`src/rtl/asm_reg_master_pkg.sv`:
```
// Shared definitions for the accelerator config-register bus initiator:
// FSM state encoding and the packed layout of a queued request.
package asm_reg_master_pkg;

   typedef enum logic [1:0] {
      ST_IDLE  = 2'd0,
      ST_ISSUE = 2'd1,
      ST_WAIT  = 2'd2,
      ST_RESP  = 2'd3
   } state_t;

   // A request entry is packed as {write, addr, wdata, bsel}, bsel in the LSBs.
   function automatic int entry_width(int addr_w, int data_w, int bsel_w);
      return 1 + addr_w + data_w + bsel_w;
   endfunction

   function automatic int data_lsb(int bsel_w);
      return bsel_w;
   endfunction

   function automatic int addr_lsb(int data_w, int bsel_w);
      return bsel_w + data_w;
   endfunction

   function automatic int write_bit(int addr_w, int data_w, int bsel_w);
      return bsel_w + data_w + addr_w;
   endfunction

endpackage

```
`src/rtl/asm_reg_master_req_fifo.sv`:
```
// Request FIFO for asm_reg_master: synchronous push/pop, pointers carry a
// wrap bit for empty detection, full comes from a registered occupancy count.
module asm_reg_req_fifo #(
   parameter int WIDTH = 105,
   parameter int DEPTH = 2
) (
   input  logic             clk_i,
   input  logic             reset_i,
   input  logic             push_i,
   input  logic [WIDTH-1:0] push_data_i,
   input  logic             pop_i,
   output logic [WIDTH-1:0] head_o,
   output logic             full_o,
   output logic             empty_o
);
   localparam int PTR_W = $clog2(DEPTH);
   localparam int CNT_W = PTR_W + 1;

   logic [WIDTH-1:0] r_mem [DEPTH];
   logic [PTR_W:0]   r_wr_ptr;
   logic [PTR_W:0]   r_rd_ptr;
   logic [CNT_W-1:0] r_count;
   logic             w_push;
   logic             w_pop;

   assign full_o  = (r_count == CNT_W'(DEPTH));
   assign empty_o = (r_wr_ptr == r_rd_ptr);
   assign w_push  = push_i && !full_o;
   assign w_pop   = pop_i && !empty_o;
   assign head_o  = r_mem[r_rd_ptr[PTR_W-1:0]];

   always_ff @(posedge clk_i) begin
      if (reset_i) begin
         r_wr_ptr <= '0;
         r_rd_ptr <= '0;
         r_count  <= '0;
      end else begin
         if (w_push) r_wr_ptr <= r_wr_ptr + 1'b1;
         if (w_pop)  r_rd_ptr <= r_rd_ptr + 1'b1;
         r_count <= r_count + CNT_W'(w_push) - CNT_W'(w_pop);
      end
   end

   // Storage needs no reset; validity is tracked by the pointers.
   always_ff @(posedge clk_i) begin
      if (w_push) r_mem[r_wr_ptr[PTR_W-1:0]] <= push_data_i;
   end

endmodule

```
`src/rtl/asm_reg_master.sv`:
```
// Config-register bus initiator: queues read/write requests, issues one bus
// access at a time to the register file and returns responses in order.
module asm_reg_master
   import asm_reg_master_pkg::*;
#(
   parameter int TCU_REG_DATA_SIZE = 64,
   parameter int TCU_REG_ADDR_SIZE = 32,
   parameter int TCU_REG_BSEL_SIZE = 8,
   parameter int READ_LATENCY      = 1,
   parameter int REQ_FIFO_DEPTH    = 2
) (
   input  logic                         clk_i,
   input  logic                         reset_i,
   input  logic                         req_valid_i,
   output logic                         req_ready_o,
   input  logic                         req_write_i,
   input  logic [TCU_REG_ADDR_SIZE-1:0] req_addr_i,
   input  logic [TCU_REG_DATA_SIZE-1:0] req_wdata_i,
   input  logic [TCU_REG_BSEL_SIZE-1:0] req_bsel_i,
   output logic                         rsp_valid_o,
   input  logic                         rsp_ready_i,
   output logic                         rsp_write_o,
   output logic [TCU_REG_DATA_SIZE-1:0] rsp_rdata_o,
   output logic                         config_en_o,
   output logic [TCU_REG_BSEL_SIZE-1:0] config_wben_o,
   output logic [TCU_REG_ADDR_SIZE-1:0] config_addr_o,
   output logic [TCU_REG_DATA_SIZE-1:0] config_wdata_o,
   input  logic [TCU_REG_DATA_SIZE-1:0] config_rdata_i,
   output logic                         busy_o
);
   localparam int A         = TCU_REG_ADDR_SIZE;
   localparam int D         = TCU_REG_DATA_SIZE;
   localparam int B         = TCU_REG_BSEL_SIZE;
   localparam int ENTRY_W   = entry_width(A, D, B);
   localparam int DATA_LSB  = data_lsb(B);
   localparam int ADDR_LSB  = addr_lsb(D, B);
   localparam int WRITE_BIT = write_bit(A, D, B);
   localparam logic [1:0] LAT_INIT = 2'(READ_LATENCY - 1);

   state_t       r_state;
   logic [1:0]   r_lat_cnt;
   logic         r_is_write;
   logic         r_config_en;
   logic [B-1:0] r_config_wben;
   logic [A-1:0] r_config_addr;
   logic [D-1:0] r_config_wdata;
   logic         r_rsp_valid;
   logic         r_rsp_write;
   logic [D-1:0] r_rsp_rdata;

   logic [ENTRY_W-1:0] w_push_data;
   logic [ENTRY_W-1:0] w_head;
   logic               w_full;
   logic               w_empty;
   logic               w_pop;
   logic               w_head_write;
   logic [A-1:0]       w_head_addr;
   logic [D-1:0]       w_head_wdata;
   logic [B-1:0]       w_head_bsel;

   assign w_push_data  = {req_write_i, req_addr_i, req_wdata_i, req_bsel_i};
   assign w_head_write = w_head[WRITE_BIT];
   assign w_head_addr  = w_head[ADDR_LSB +: A];
   assign w_head_wdata = w_head[DATA_LSB +: D];
   assign w_head_bsel  = w_head[0 +: B];
   assign w_pop        = (r_state == ST_IDLE) && !w_empty;

   asm_reg_req_fifo #(
      .WIDTH (ENTRY_W),
      .DEPTH (REQ_FIFO_DEPTH)
   ) u_req_fifo (
      .clk_i       (clk_i),
      .reset_i     (reset_i),
      .push_i      (req_valid_i),
      .push_data_i (w_push_data),
      .pop_i       (w_pop),
      .head_o      (w_head),
      .full_o      (w_full),
      .empty_o     (w_empty)
   );

   always_ff @(posedge clk_i) begin
      if (reset_i) begin
         r_state        <= ST_IDLE;
         r_lat_cnt      <= '0;
         r_is_write     <= 1'b0;
         r_config_en    <= 1'b0;
         r_config_wben  <= '0;
         r_config_addr  <= '0;
         r_config_wdata <= '0;
         r_rsp_valid    <= 1'b0;
         r_rsp_write    <= 1'b0;
         r_rsp_rdata    <= '0;
      end else begin
         r_config_en   <= 1'b0;
         r_config_wben <= '0;
         case (r_state)
            ST_IDLE: begin
               if (!w_empty) begin
                  // A zero byte-enable write would look like a read on the bus.
                  if (w_head_write && (w_head_bsel == '0)) begin
                     r_rsp_valid <= 1'b1;
                     r_rsp_write <= 1'b1;
                     r_rsp_rdata <= '0;
                     r_state     <= ST_RESP;
                  end else begin
                     r_config_en    <= 1'b1;
                     r_config_wben  <= w_head_write ? w_head_bsel : '0;
                     r_config_addr  <= w_head_addr;
                     r_config_wdata <= w_head_wdata;
                     r_is_write     <= w_head_write;
                     r_state        <= ST_ISSUE;
                  end
               end
            end
            ST_ISSUE: begin
               if (r_is_write) begin
                  r_rsp_valid <= 1'b1;
                  r_rsp_write <= 1'b1;
                  r_rsp_rdata <= '0;
                  r_state     <= ST_RESP;
               end else begin
                  r_lat_cnt <= LAT_INIT;
                  r_state   <= ST_WAIT;
               end
            end
            ST_WAIT: begin
               if (r_lat_cnt == 2'd0) begin
                  r_rsp_valid <= 1'b1;
                  r_rsp_write <= 1'b0;
                  r_rsp_rdata <= config_rdata_i;
                  r_state     <= ST_RESP;
               end else begin
                  r_lat_cnt <= r_lat_cnt - 2'd1;
               end
            end
            ST_RESP: begin
               if (rsp_ready_i) begin
                  r_rsp_valid <= 1'b0;
                  r_state     <= ST_IDLE;
               end
            end
            default: r_state <= ST_IDLE;
         endcase
      end
   end

   assign req_ready_o    = !w_full;
   assign rsp_valid_o    = r_rsp_valid;
   assign rsp_write_o    = r_rsp_write;
   assign rsp_rdata_o    = r_rsp_rdata;
   assign config_en_o    = r_config_en;
   assign config_wben_o  = r_config_wben;
   assign config_addr_o  = r_config_addr;
   assign config_wdata_o = r_config_wdata;
   assign busy_o         = !w_empty || (r_state != ST_IDLE);

endmodule

```
`config.mk`:
```
export PLATFORM = ihp-sg13g2
export DESIGN_NAME = asm_reg_master
export DESIGN_NICKNAME = d
export VERILOG_FILES = /design/src/rtl/asm_reg_master_pkg.sv /design/src/rtl/asm_reg_master_req_fifo.sv /design/src/rtl/asm_reg_master.sv
export SDC_FILE = /design/constraint.sdc
export NUM_CORES = 1
export LEC_CHECK = 0
export BUFFER_PORTS_ARGS = -buffer_cell sg13g2_buf_1
export CAP_MARGIN = 20
export CELL_PAD_IN_SITES_DETAIL_PLACEMENT = 1
export CELL_PAD_IN_SITES_GLOBAL_PLACEMENT = 1
export CORE_UTILIZATION = 40
export CTS_BUF_LIST = sg13g2_buf_8
export DETAILED_ROUTE_END_ITERATION = 8
export GPL_TIMING_DRIVEN = 0
export PLACE_DENSITY_LB_ADDON = 0.15
export SYNTH_ARGS = -nofsm -noshare
export SYNTH_HDL_FRONTEND = slang
export SYNTH_SLANG_ARGS = --single-unit
```
`constraint.sdc`:
```
create_clock -name clk_i -period 2.6 [get_ports clk_i]
set_input_delay 0.52 -clock clk_i [delete_from_list [all_inputs] [get_ports clk_i]]
set_output_delay 0.52 -clock clk_i [all_outputs]
set_load 0.02 [all_outputs]
```
* Word level (Yosys, flattened, before mapping)
Memories as Yosys holds them, arrays and structs flattened. A register that Yosys moved wholly into a read port is not among the register bits.
Cells that the tools add are included.
** Cells by class
- $add $sub $neg :: 5
- Eq/ne operators :: 12
- Muxes and demuxes :: 27
- Bitwise logic cells :: 4
- Reduce and logical (&&, ||, !) cells :: 20
** Operator list (count)
- $mux 64 :: 4
- $pmux 64 s3 :: 1
- $mux 1 :: 12
- $mux 2 :: 6
- $ne 2x2->1 const B :: 6
- $reduce_and 5->1 :: 2
- $reduce_and 3->1 :: 3
- $logic_not 8->1 :: 1
- $pmux 2 s4 :: 1
- $eq 2x2->1 const B :: 3
- $reduce_or 5->1 :: 1
- $add 2x1->2 const B :: 2
- $logic_and 1x1->1 :: 4
- $logic_not 2->1 :: 2
- $not 1->1 :: 4
- $pmux 1 s4 :: 1
- $pmux 2 s2 :: 1
- $reduce_bool 2->1 :: 2
- $pmux 1 s3 :: 1
- $reduce_bool 3->1 :: 1
- $reduce_or 3->1 :: 1
- $add 2x1->2 :: 1
- $eq 2x1->1 const B :: 1
- $eq 2x2->1 :: 1
- 5 further kinds :: 6
** Storage, ports and cells
- Register bits after elaboration :: 182
- Memory bits (writable) :: 210
- Input port bits :: 173
- Output and inout bits :: 173
- Logic and storage cells :: 82
- Memories :: 1
** Memory list
- u_req_fifo.r_mem :: words 2, bits a word 105, read ports 1, clocked after memory_dff 1, wr ports 1, line asm_reg_master_req_fifo.sv:19 : logic [WIDTH-1:0] r_mem [DEPTH];

* Longest topological paths before layout
Gate-level depths: netlist (run 1).
- Depth in word-level cells :: 6
- Depth in mapped cells :: 10
- Gate-level depth less buffers :: 6

* Modules after synthesis
Synthesis (run 1) repeated with hierarchy kept, for this count alone.
** Unflattened totals
- Cell total of the unflattened synthesis :: 1382
- Area total of the unflattened synthesis :: 32069.4 um2
** Modules (own cells, without submodules)
- asm_reg_req_fifo :: times used 1, cells each 602, area each 17440.0 um2, seq. area each 10630.6 um2
- asm_reg_master :: times used 1, cells each 780, area each 14629.4 um2, seq. area each 8622.0 um2

* Least setup slack after synthesis (run 1)
No wires, ideal clock.
- Path type :: input port to flip-flop
- From :: in req_valid_i
- To :: mem u_req_fifo.r_mem[0][66]
- Library setup time :: 122 ps
- Arrival :: 1182 ps
- Required time :: 2478 ps
- Setup slack :: 1297 ps
- Cell stages on the path :: 6
- Cells stage by stage :: nand2_1 > nor2_1 > buf_2 > buf_8 > buf_2 > mux2_1
** On the way
- Cells in the longest elaborated chain, start to end :: 3
** Ends and longest elaborated chain
- start, declared :: line asm_reg_master.sv:14 : input logic req_valid_i,
- $logic_and 1x1->1 :: line asm_reg_master_req_fifo.sv:28 : assign w_push = push_i && !full_o;
- $mux 1 :: line asm_reg_master_req_fifo.sv:46 : if (w_push) r_mem[r_wr_ptr[PTR_W-1:0]] <= push_data_i;
- $mux 1 (not written as such) :: line asm_reg_master_req_fifo.sv:46
- end, declared :: line asm_reg_master_req_fifo.sv:19
No other way between the ends.

==> results.cfg, run 1 <==
[power]
power_frac_seq_pct = 56.4
internal-power_w = 0.0162
cellPowerDensity_mw_per_mm2 = 556
power.switching_w = 0.00519
vdd_ir_drop_max_uv = 7410
power_frac_comb_pct = 27.8
swShare_pct = 24.3
power_leakage_nw = 2410
clockPowerShare_pct = 15.8

[clock_network]
clock_path_buffers = 3
hold_buffers = 0
cts_buffers = 59
cts_resized = 0
root_buffer = buf_8
htree_levels = 3
clock_latency_ns = 0.32
numClockSinks = 393
clk_pin_slew_ns = 0.03
cts_tree = built
post-cts-setup-buffer-count = 0

[worst_setup_path]
path_max_fanout = 8
r2r_slack_ns = 0.28
start_kind = flop
cp.required_ns = 2.79
path_buf_inv = 6
crit_type = flop to flop
cp_cell_sequence = buf_8, buf_1, nor3_1, nand2_1, a221oi_1, o21ai_1, nand2_2, buf_16, buf_1, buf_16, buf_1, o21ai_1
critPathMostFrequentCell = buf_1
cp_top_family = buffers and inverters
timing.rr.end = rsp_rdata_o[10]$_SDFFE_PP0P_
slowest_stage = buf_1
cp-end-kind = flop
crit_arrival_ns = 2.51
max_stage_delay_ns = 0.42
path_depth = 12
reg2regPathDepth = 12

[floorplanning]
rows = 73
die_w_um = 313
dieArea_mm2 = 0.0982
core_area_mm2 = 0.0767
initial_core_util_pct = 40.4
io_pins = 346
nWellTaps = 0
die_h_um = 313

[job]
cap_viol_max_count = 0

[final_layout]
regArea_mm2 = 0.0193
areaGrowthSynthToFinish_pct = 24.2
layout.nets = 2435
num_antenna_cells = 0
n_fill_cell = 4939
drive_gt1_share_pct = 6.53
multiInputGateArea_mm2 = 0.00999

[route]
drt_iter0_drc = 410
via_per_inst = 5.02
avgRoutedWirePerCell_um = 29.4
ant_nets = 0
routed_wl_mm = 66.6
vias = 11400
metal3WireLength_mm = 29.6
wl_metal2_mm = 36.9
drt-pass1-iter-count = 4
metal4_length_um = 141
drc = 0

[global_routing]
grt_max_degree = 9
antenna_found_initial = 0
grt_pass1_wl_mm = 99.7
overflow = 0
grt.total_usage_pct = 8.82
grt_pass1_vias = 13100

[yosys]
synth_warnings = 1
syn_area_per_cell_um2 = 22.4
yosysTopAreaCellShare_pct = 62.1
ys_ff_latch = 393
synth_area_mm2 = 0.0310
synth.distinct_cells = 33
synthesis.instances = 1382
synth_area_leaders = dfrbpq_1, mux2_1, nor2_1, nor3_1, o21ai_1
seq_area_frac_synth_pct = 62.1
yosysTopAreaCell = dfrbpq_1

[placed_design]
io_buffers = 344
place_ws_ns = 0.211
routabilityCongestion = 0.590
dp_hpwl_mm = 53.8

[sta]
finalSetupViolCount = 0
fin_skew_ns = 0.0127
worst_slack_ns = 0.283
slew_viol_final = 0
max_slew_margin_pct = 78.6
max_freq_mhz = 432
rsz0062_at_grt = false
tightest_slew_ns = 0.536
tns_ns = 0
finalCriticalPeriod_ns = 2.32
hold_viol = 0
fin_crit_sh_pct = 89.1
drv_fanout = 0

[hold_path]
min_path_cells = 2
hold_path_class = flop to flop
hp-start = rsp_rdata_o[8]$_SDFFE_PP0P_
min_delay_worst_endpoint = rsp_rdata_o[8]$_SDFFE_PP0P_

[run_status]
status = complete, no violations
flip-flops by register name (all words and copies together) (netlist names), 2 cells and up, named ones only:
signal               count
r_state                  2
u_req_fifo.r_count       2
rsp_rdata_o             64
u_req_fifo.r_mem       210
config_wben_o            8
u_req_fifo.r_wr_ptr      2
config_addr_o           32
u_req_fifo.r_rd_ptr      2
config_wdata_o          64
r_lat_cnt                2
logic make-up (layout without fill, tap and decap cells):
logic type             Yosys count  after routing  synth area share [%]
AO/OA/AOI/OAI                   92             92                  2.77
multiplexers                   306            306                  17.9
XOR/XNOR                         9              9                 0.422
other                            1            393                0.0234
buffers and inverters          161            655                  5.58
AND/OR/NAND/NOR                420            420                  11.1
flip-flops                     393            393                  62.1
layout by cell type, fill, tap and decap left out, types with 72 or more instances in the layout:
cell / count
mux2_1: 306
o21ai_1: 72
buf_1: 458
nor3_1: 81
nand2_1: 72
buf_8: 79
tiehi: 393
nor2_1: 220
inv_1: 72
dfrbpq_1: 393
worst reg2reg max path, stage by stage, from the launching register on:
cell and delay (ns):
dfrbpq_1 0.18, buf_8 0.08, buf_1 0.19, nor3_1 0.18, nand2_1 0.11, a221oi_1 0.23
o21ai_1 0.15, nand2_2 0.09, buf_16 0.09, buf_1 0.42, buf_16 0.19, buf_1 0.19
o21ai_1 0.10
power by group through the flow:
| stage | logic (W) | clock network (W) | registers, W |
|---|---|---|---|
| floorplan | 0.00400 | 0 | 0.0123 |
| global placement | 0.00569 | 0 | 0.0121 |
| detailed placement | 0.00604 | 0 | 0.0122 |
| CTS | 0.00609 | 0.00344 | 0.0121 |
| global route | 0.00660 | 0.00366 | 0.0123 |
| finish | 0.00595 | 0.00337 | 0.0121 |
worst max-delay path by stage:
stage	end	from	slack (ns)
global route	rsp_rdata_o[10]$_SDFFE_PP0P_	flop	0.02
global placement	u_req_fifo.r_mem[0][98]$_DFFE_PP_	req_valid_i	0.90
CTS	rsp_rdata_o[26]$_SDFFE_PP0P_	flop	0.19
floorplan	u_req_fifo.r_mem[0][66]$_DFFE_PP_	req_valid_i	1.30
detailed placement	rsp_rdata_o[42]$_SDFFE_PP0P_	flop	0.21
finish	rsp_rdata_o[10]$_SDFFE_PP0P_	flop	0.28
per-stage QoR:
stage | std cells | hold WS, ns | cell area, um^2 | total power, W | util, %
after global routing | 2268 | 0.297 | 38500 | 0.0225 | 50.2
after detailed placement | 2201 | 0.287 | 36900 | 0.0182 | 48.2
after CTS | 2268 | 0.299 | 38500 | 0.0216 | 50.2
after global placement | 2118 | 0.285 | 36300 | 0.0178 | 47.4
after floorplan | 1774 | 0.292 | 33800 | 0.0163 | -
final | 2268 | 0.296 | 38500 | 0.0214 | 50.2
metal layers:
layer	vias to the layer above	track usage [%]	share of wire, %
Metal5	-	0	0
Metal2	5007	21.7	55
Metal3	29	14.2	44
Metal4	0	0	0.21
Metal1	6351	-	-
area by class of cell:
cell class / count / area share, %
Inverter: 71 / 1.00
Clock inverter: 2 / 0.0613
Timing Repair Buffer: 427 / 8.05
Buffer: 90 / 3.49
Clock buffer: 65 / 3.98
Sequential cell: 393 / 50.0
Multi-Input combinational cell: 827 / 26.0
Tie cell: 393 / 7.41
cells in the mapped netlist:
cell,number
o21ai_1,72
buf_4,3
a221oi_1,2
nor2_1,220
nor3_1,81
a22oi_1,3
dfrbpq_1,393
nand2_2,1
nand2_1,72
xor2_1,6
or3_1,1
buf_8,14
nor2_2,2
a21oi_1,13
xnor2_1,3
nor4_2,1
nand3_1,3
nor4_1,1
nor3_2,19
buf_2,32
nand4_1,1
buf_1,31
inv_1,71
nor2b_1,10
tiehi,1
nand3b_1,1
mux2_1,306
buf_16,10
a21o_1,2
or4_1,1
and2_1,2
nand2b_1,3
or2_1,1
Note: power is estimated with default switching activity, not from simulation.
==> inputs of run 2 (changes only) <==
Settings changed: SYNTH_HIERARCHICAL set to 1.
==> run 2 against run 1 <==
Net effect: first-iteration DRC count shrank 15%; clock skew shrank 0.0012 ns; global-route usage grew 0.35 points; total power grew 0.77%; count of clock-buffer cells in the layout is the same; maximum frequency shrank 6.2%; hold slack lost 0.0017 ns; flip-flop and latch count is the same; highest routed layer unchanged; critical path type unchanged; synthesized cell count is the same; cell count grew 0.62%; die area grew 3.1%.
==> results.cfg, run 2 <==
[yosys]
netlist_top_cells_count = dfrbpq_1, mux2_1, nand2_1
ys_ff_latch = 393
synth_most_common_cell = dfrbpq_1
syn_area_per_cell_um2 = 23.2
synth_warnings = 4
synth_area_leaders = dfrbpq_1, mux2_1, nand2_1, nand3b_1, a21oi_1
seq_area_frac_synth_pct = 60.0
yosysTopAreaCellShare_pct = 60.0
synth_area_mm2 = 0.0321
synthFlopType = dfrbpq_1
synth.distinct_cells = 35
yosysTopAreaCell = dfrbpq_1
synthesis.instances = 1382

[final_layout]
mostFrequentLayoutCells = buf_1, dfrbpq_1, tiehi
drive_gt1_share_pct = 9.99
layout.nets = 2449
final_util_pct = 50.2
final_common_cell = buf_1
areaGrowthSynthToFinish_pct = 23.8
num_antenna_cells = 0
largest_register_ffs = 210

[route]
drc = 0
ant_nets = 0
metal4_length_um = 461
wl_metal2_mm = 39.5
drt_iter0_drc = 349
drt-pass1-iter-count = 4
via_per_inst = 5.27
vias = 12000
avgRoutedWirePerCell_um = 31.4
metal3WireLength_mm = 31.7
routed_wl_mm = 71.7

[clock_network]
hold_buffers = 0
clk_pin_slew_ns = 0.04
numClockSinks = 393
cts_tree = built
root_buffer = buf_8
htree_levels = 3
cts_buffers = 59
clock_latency_ns = 0.32
clock_path_buffers = 3

[sta]
hold_viol = 0
finalCriticalPeriod_ns = 2.47
finalSetupViolCount = 0
fin_crit_sh_pct = 95.0
max_freq_mhz = 405
drv_fanout = 0
tns_ns = 0
slew_viol_final = 0
max_slew_margin_pct = 77.1
tightest_slew_ns = 0.575
fin_skew_ns = 0.0115

[placed_design]
io_buffers = 344
dp_hpwl_mm = 57.6
routabilityCongestion = 0.539

[floorplanning]
io_pins = 346
initial_core_util_pct = 40.6
nWellTaps = 0
rows = 74
die_h_um = 318
core_area_mm2 = 0.0791
die_w_um = 318
dieArea_mm2 = 0.101

[hold_path]
hold_path_class = flop to flop
hp-start = rsp_rdata_o[43]$_SDFFE_PP0P_

[worst_setup_path]
timing.rr.end = config_wdata_o[25]$_SDFFE_PP0P_
cp_cell_sequence = buf_2, buf_1, buf_4, mux2_1, nor4_2, nand4_1, buf_1, and2_1, buf_4, buf_16, buf_2, buf_16, buf_2, nand2_2, a21oi_2
crit_arrival_ns = 2.66
start_kind = flop
critPathMostFrequentCell = buf_2
cp.required_ns = 2.79
max_stage_delay_ns = 0.23
path_max_fanout = 8
slowest_stage = nand4_1
crit_type = flop to flop
crit_path_end = config_wdata_o[25]$_SDFFE_PP0P_
cp-end-kind = flop
reg2regPathDepth = 15
r2r_slack_ns = 0.13

[global_routing]
overflow = 0
grt_pass1_vias = 13400
grt.total_usage_pct = 9.17
grt_pass1_wl_mm = 106
grt_max_degree = 9
antenna_found_initial = 0

[power]
cellPowerDensity_mw_per_mm2 = 543
power_leakage_nw = 2500
vdd_ir_drop_max_uv = 15600

[job]
cap_viol_max_count = 0

[run_status]
status = complete, no violations
run 2: cell types whose count changed after synthesis, moves of 6 or more:
cell      delta
nor2_1     -205
nand2_1    +152
nor3_1      -78
inv_1       -66
nand3b_1    +64
a21oi_1     +61
nand2_2     +40
a21oi_2     +30
buf_4       +24
nor3_2      -18
buf_2       -15
mux2_1      +10
and2_1       +9
buf_8        +6
run 2: cell families after synthesis:
logic type             synth area share [%]
AND/OR/NAND/NOR                        10.5
XOR/XNOR                              0.317
flip-flops                             60.0
other                                0.0453
multiplexers                           17.9
AO/OA/AOI/OAI                          5.56
buffers and inverters                  5.69
run 2: worst min-delay path by stage:
stage,endpoint,slack [ns],depth (start not counted)
final,rsp_rdata_o[43]$_SDFFE_PP0P_,0.29,2
after global routing,config_wdata_o[50]$_SDFFE_PP0P_,0.31,2
after CTS,rsp_rdata_o[55]$_SDFFE_PP0P_,0.30,2
after detailed placement,rsp_rdata_o[55]$_SDFFE_PP0P_,0.29,2
after global placement,rsp_rdata_o[19]$_SDFFE_PP0P_,0.28,2
after floorplan,r_is_write$_SDFFE_PP0P_,0.29,2
run 2: report_power, final:
part,switching (W),total [W],internal (W)
logic,0.00299,0.00619,0.00320
registers,0.000728,0.0120,0.0112
clock network,0.00156,0.00341,0.00185
total,0.00528,0.0215,0.0163
run 2: routing by layer:
layer,track usage [%],part of all wire [%],vias up
Metal1,-,-,6496
Metal2,22.7,55,5469
Metal3,14.7,44,69
Metal4,0.0631,0.64,0
Metal5,0,0,-
run 2: repair_timing:
item / CTS / global route
setup endpoints to repair: 81 / 29
setup buffers: 1 / 2
gates resized for setup: 7 / 5
pin swaps: 1 / 1
run 2: critical path, delay by kind of cell, from the launching register on:
family / cells / cell delay (ns)
AO/OA/AOI/OAI: 1 / 0.05
buffers and inverters: 9 / 1.29
flip-flops: 1 / 0.17
multiplexers: 1 / 0.20
AND/OR/NAND/NOR: 4 / 0.62
run 2: cell type report:
| type | count | area, um^2 |
|---|---|---|
| repair buffers | 442 | 3240 |
| flip-flops and latches | 393 | 19300 |
| multi-input cells | 879 | 11000 |
| clock inverters | 2 | 23.6 |
| tie cells | 393 | 2850 |
| plain buffers | 103 | 1800 |
| fillers | 5067 | 39400 |
| inverters | 5 | 27.2 |
| clock buffers | 65 | 1530 |
run 2: per-stage QoR:
stage               hold WS, ns  total power [W]  setup slack [ns]  std cells  instance area, um^2
finish                    0.294           0.0215             0.129       2282                39700
global route              0.313           0.0226           -0.0713       2282                39700
CTS                       0.299           0.0217           0.00337       2280                39700
detailed placement        0.288           0.0183            -0.700       2212                38100
global placement          0.283           0.0179             0.539       2117                37400
floorplan                 0.286           0.0163              1.03       1773                34900
==> inputs of run 3 (changes only) <==
Settings changed: CORE_ASPECT_RATIO set to 0.5, MAX_ROUTING_LAYER set to Metal4.
==> run 3 against run 2 <==
Net effect: critical path depth up 1; largest power group unchanged; combinational power down 1%; utilization up 0.27 points; clock skew up 0.0013 ns; register-to-register slack better by 0.09 ns; global-route usage up 2.8 points; via count down 2.6%; non-clock buffer count down 3.
==> results.cfg, run 3 (synthesized netlist as in run 2, its figures left out) <==
[final_layout]
layout.nets = 2446
num_antenna_cells = 0
largest_register_ffs = 210
mostFrequentLayoutCells = buf_1, dfrbpq_1, tiehi
areaGrowthSynthToFinish_pct = 23.7
final_common_cell = buf_1
drive_gt1_share_pct = 9.87
n_fill_cell = 5040

[route]
drt_iter0_drc = 419
routed_wl_mm = 69.0
ant_nets = 0
metal4_length_um = 568
drt-pass1-iter-count = 4
drc = 0
via_per_inst = 5.14
avgRoutedWirePerCell_um = 30.3
vias = 11700
wl_metal2_mm = 41.3
metal3WireLength_mm = 27.1

[worst_setup_path]
crit_arrival_ns = 2.56
cp-end-kind = flop
start_kind = flop
path_max_fanout = 8
crit_type = flop to flop
cp.required_ns = 2.78

[global_routing]
grt_pass1_vias = 13200
grt_max_degree = 9
overflow = 0
grt_pass1_wl_mm = 101
grt.total_usage_pct = 11.9
antenna_found_initial = 0

[power]
power_leakage_nw = 2470
cellPowerDensity_mw_per_mm2 = 540
vdd_ir_drop_max_uv = 15600
p_total_w = 0.0214

[clock_network]
root_buffer = buf_8
cts_buffers = 59
htree_levels = 3
clock_latency_ns = 0.32
numClockSinks = 393
clk_pin_slew_ns = 0.04
cts_tree = built
clock_path_buffers = 3

[sta]
fin_hold_ws_ns = 0.295
fin_skew_ns = 0.0128
max_freq_mhz = 420
finalSetupViolCount = 0
hold_viol = 0
tightest_slew_ns = 0.622
max_slew_margin_pct = 75.2
fin_crit_sh_pct = 91.5
drv_fanout = 0
finalCriticalPeriod_ns = 2.38
slew_viol_final = 0
rsz0062_at_grt = false

[hold_path]
hold_path_class = flop to flop

[floorplanning]
die_h_um = 235
die_w_um = 435
core_area_mm2 = 0.0786
nWellTaps = 0
dieArea_mm2 = 0.102
io_pins = 346
initial_core_util_pct = 40.8
rows = 52

[placed_design]
dp_hpwl_mm = 55.5
routabilityCongestion = 0.596
io_buffers = 344

[job]
cap_viol_max_count = 0

[run_status]
status = complete, no violations
==> run 3: cell count changes in the layout (fill, tap and decap cells not counted) <==
cell,before,now
buf_2,23,21
buf_4,30,29
==> run 3: power breakdown <==
| group | switching [W] | internal [W] |
|---|---|---|
| combinational | 0.00293 | 0.00318 |
| clock | 0.00154 | 0.00185 |
| sequential | 0.000704 | 0.0112 |
==> run 3: area by class of cell <==
cell class	instances	area, um^2	share of cell area, %
plain buffers	102	1790	4.51
clock buffers	65	1530	3.86
clock inverters	2	23.6	0.0595
inverters	5	27.2	0.0686
multi-input cells	879	11000	27.7
flip-flops and latches	393	19300	48.5
tie cells	393	2850	7.19
repair buffers	440	3220	8.10
==> run 3: worst paths after layout <==
check / start / end / slack [ns] / cells after the start
worst max-delay path: flop / config_wdata_o[47]$_SDFFE_PP0P_ / 0.22 / 16
worst min register to register: config_wdata_o[40]$_SDFFE_PP0P_ / config_wdata_o[40]$_SDFFE_PP0P_ / 0.29 / 2
worst min-delay path: config_wdata_o[40]$_SDFFE_PP0P_ / config_wdata_o[40]$_SDFFE_PP0P_ / 0.29 / 2
worst max register to register: flop / config_wdata_o[47]$_SDFFE_PP0P_ / 0.22 / 16
==> run 3: metal layers <==
| layer | global-route usage, % | up-vias | part of all wire (%) |
|---|---|---|---|
| Metal1 | - | 6471 | - |
| Metal2 | 23.0 | 5189 | 60 |
| Metal3 | 12.6 | 58 | 39 |
| Metal4 | 0 | 0 | 0.82 |
| Metal5 | - | - | 0 |
==> run 3: timing repair <==
item                                    CTS  global route
resized for setup                         5             2
endpoints found under the setup margin   89            27
pin swaps                                 0             1
setup buffers                             0             1
hold buffers                              0             0
==> run 3: critical path: stages, from the launching register on <==
cell and delay [ns]:
dfrbpq_1 0.17, buf_2 0.16, buf_2 0.14, buf_2 0.17
mux2_1 0.20, nor2_1 0.11, nand4_1 0.16, buf_2 0.12
nand2_2 0.04, buf_8 0.08, buf_4 0.18, buf_16 0.11
buf_2 0.16, buf_16 0.11, buf_2 0.15, nand2_2 0.08
a21oi_2 0.07
==> run 3: metrics by stage <==
stage	setup TNS (ns)	std cells	utilization (%)	cell area, um^2	setup WS (ns)
after global placement	0	2117	47.6	37400	0.539
after CTS	0	2279	50.5	39700	0.0202
after detailed placement	-22.56	2212	48.5	38100	-0.655
final	0	2279	50.5	39700	0.221
after global routing	0	2279	50.5	39700	0.0109
after floorplan	0	1773	-	34900	1.03
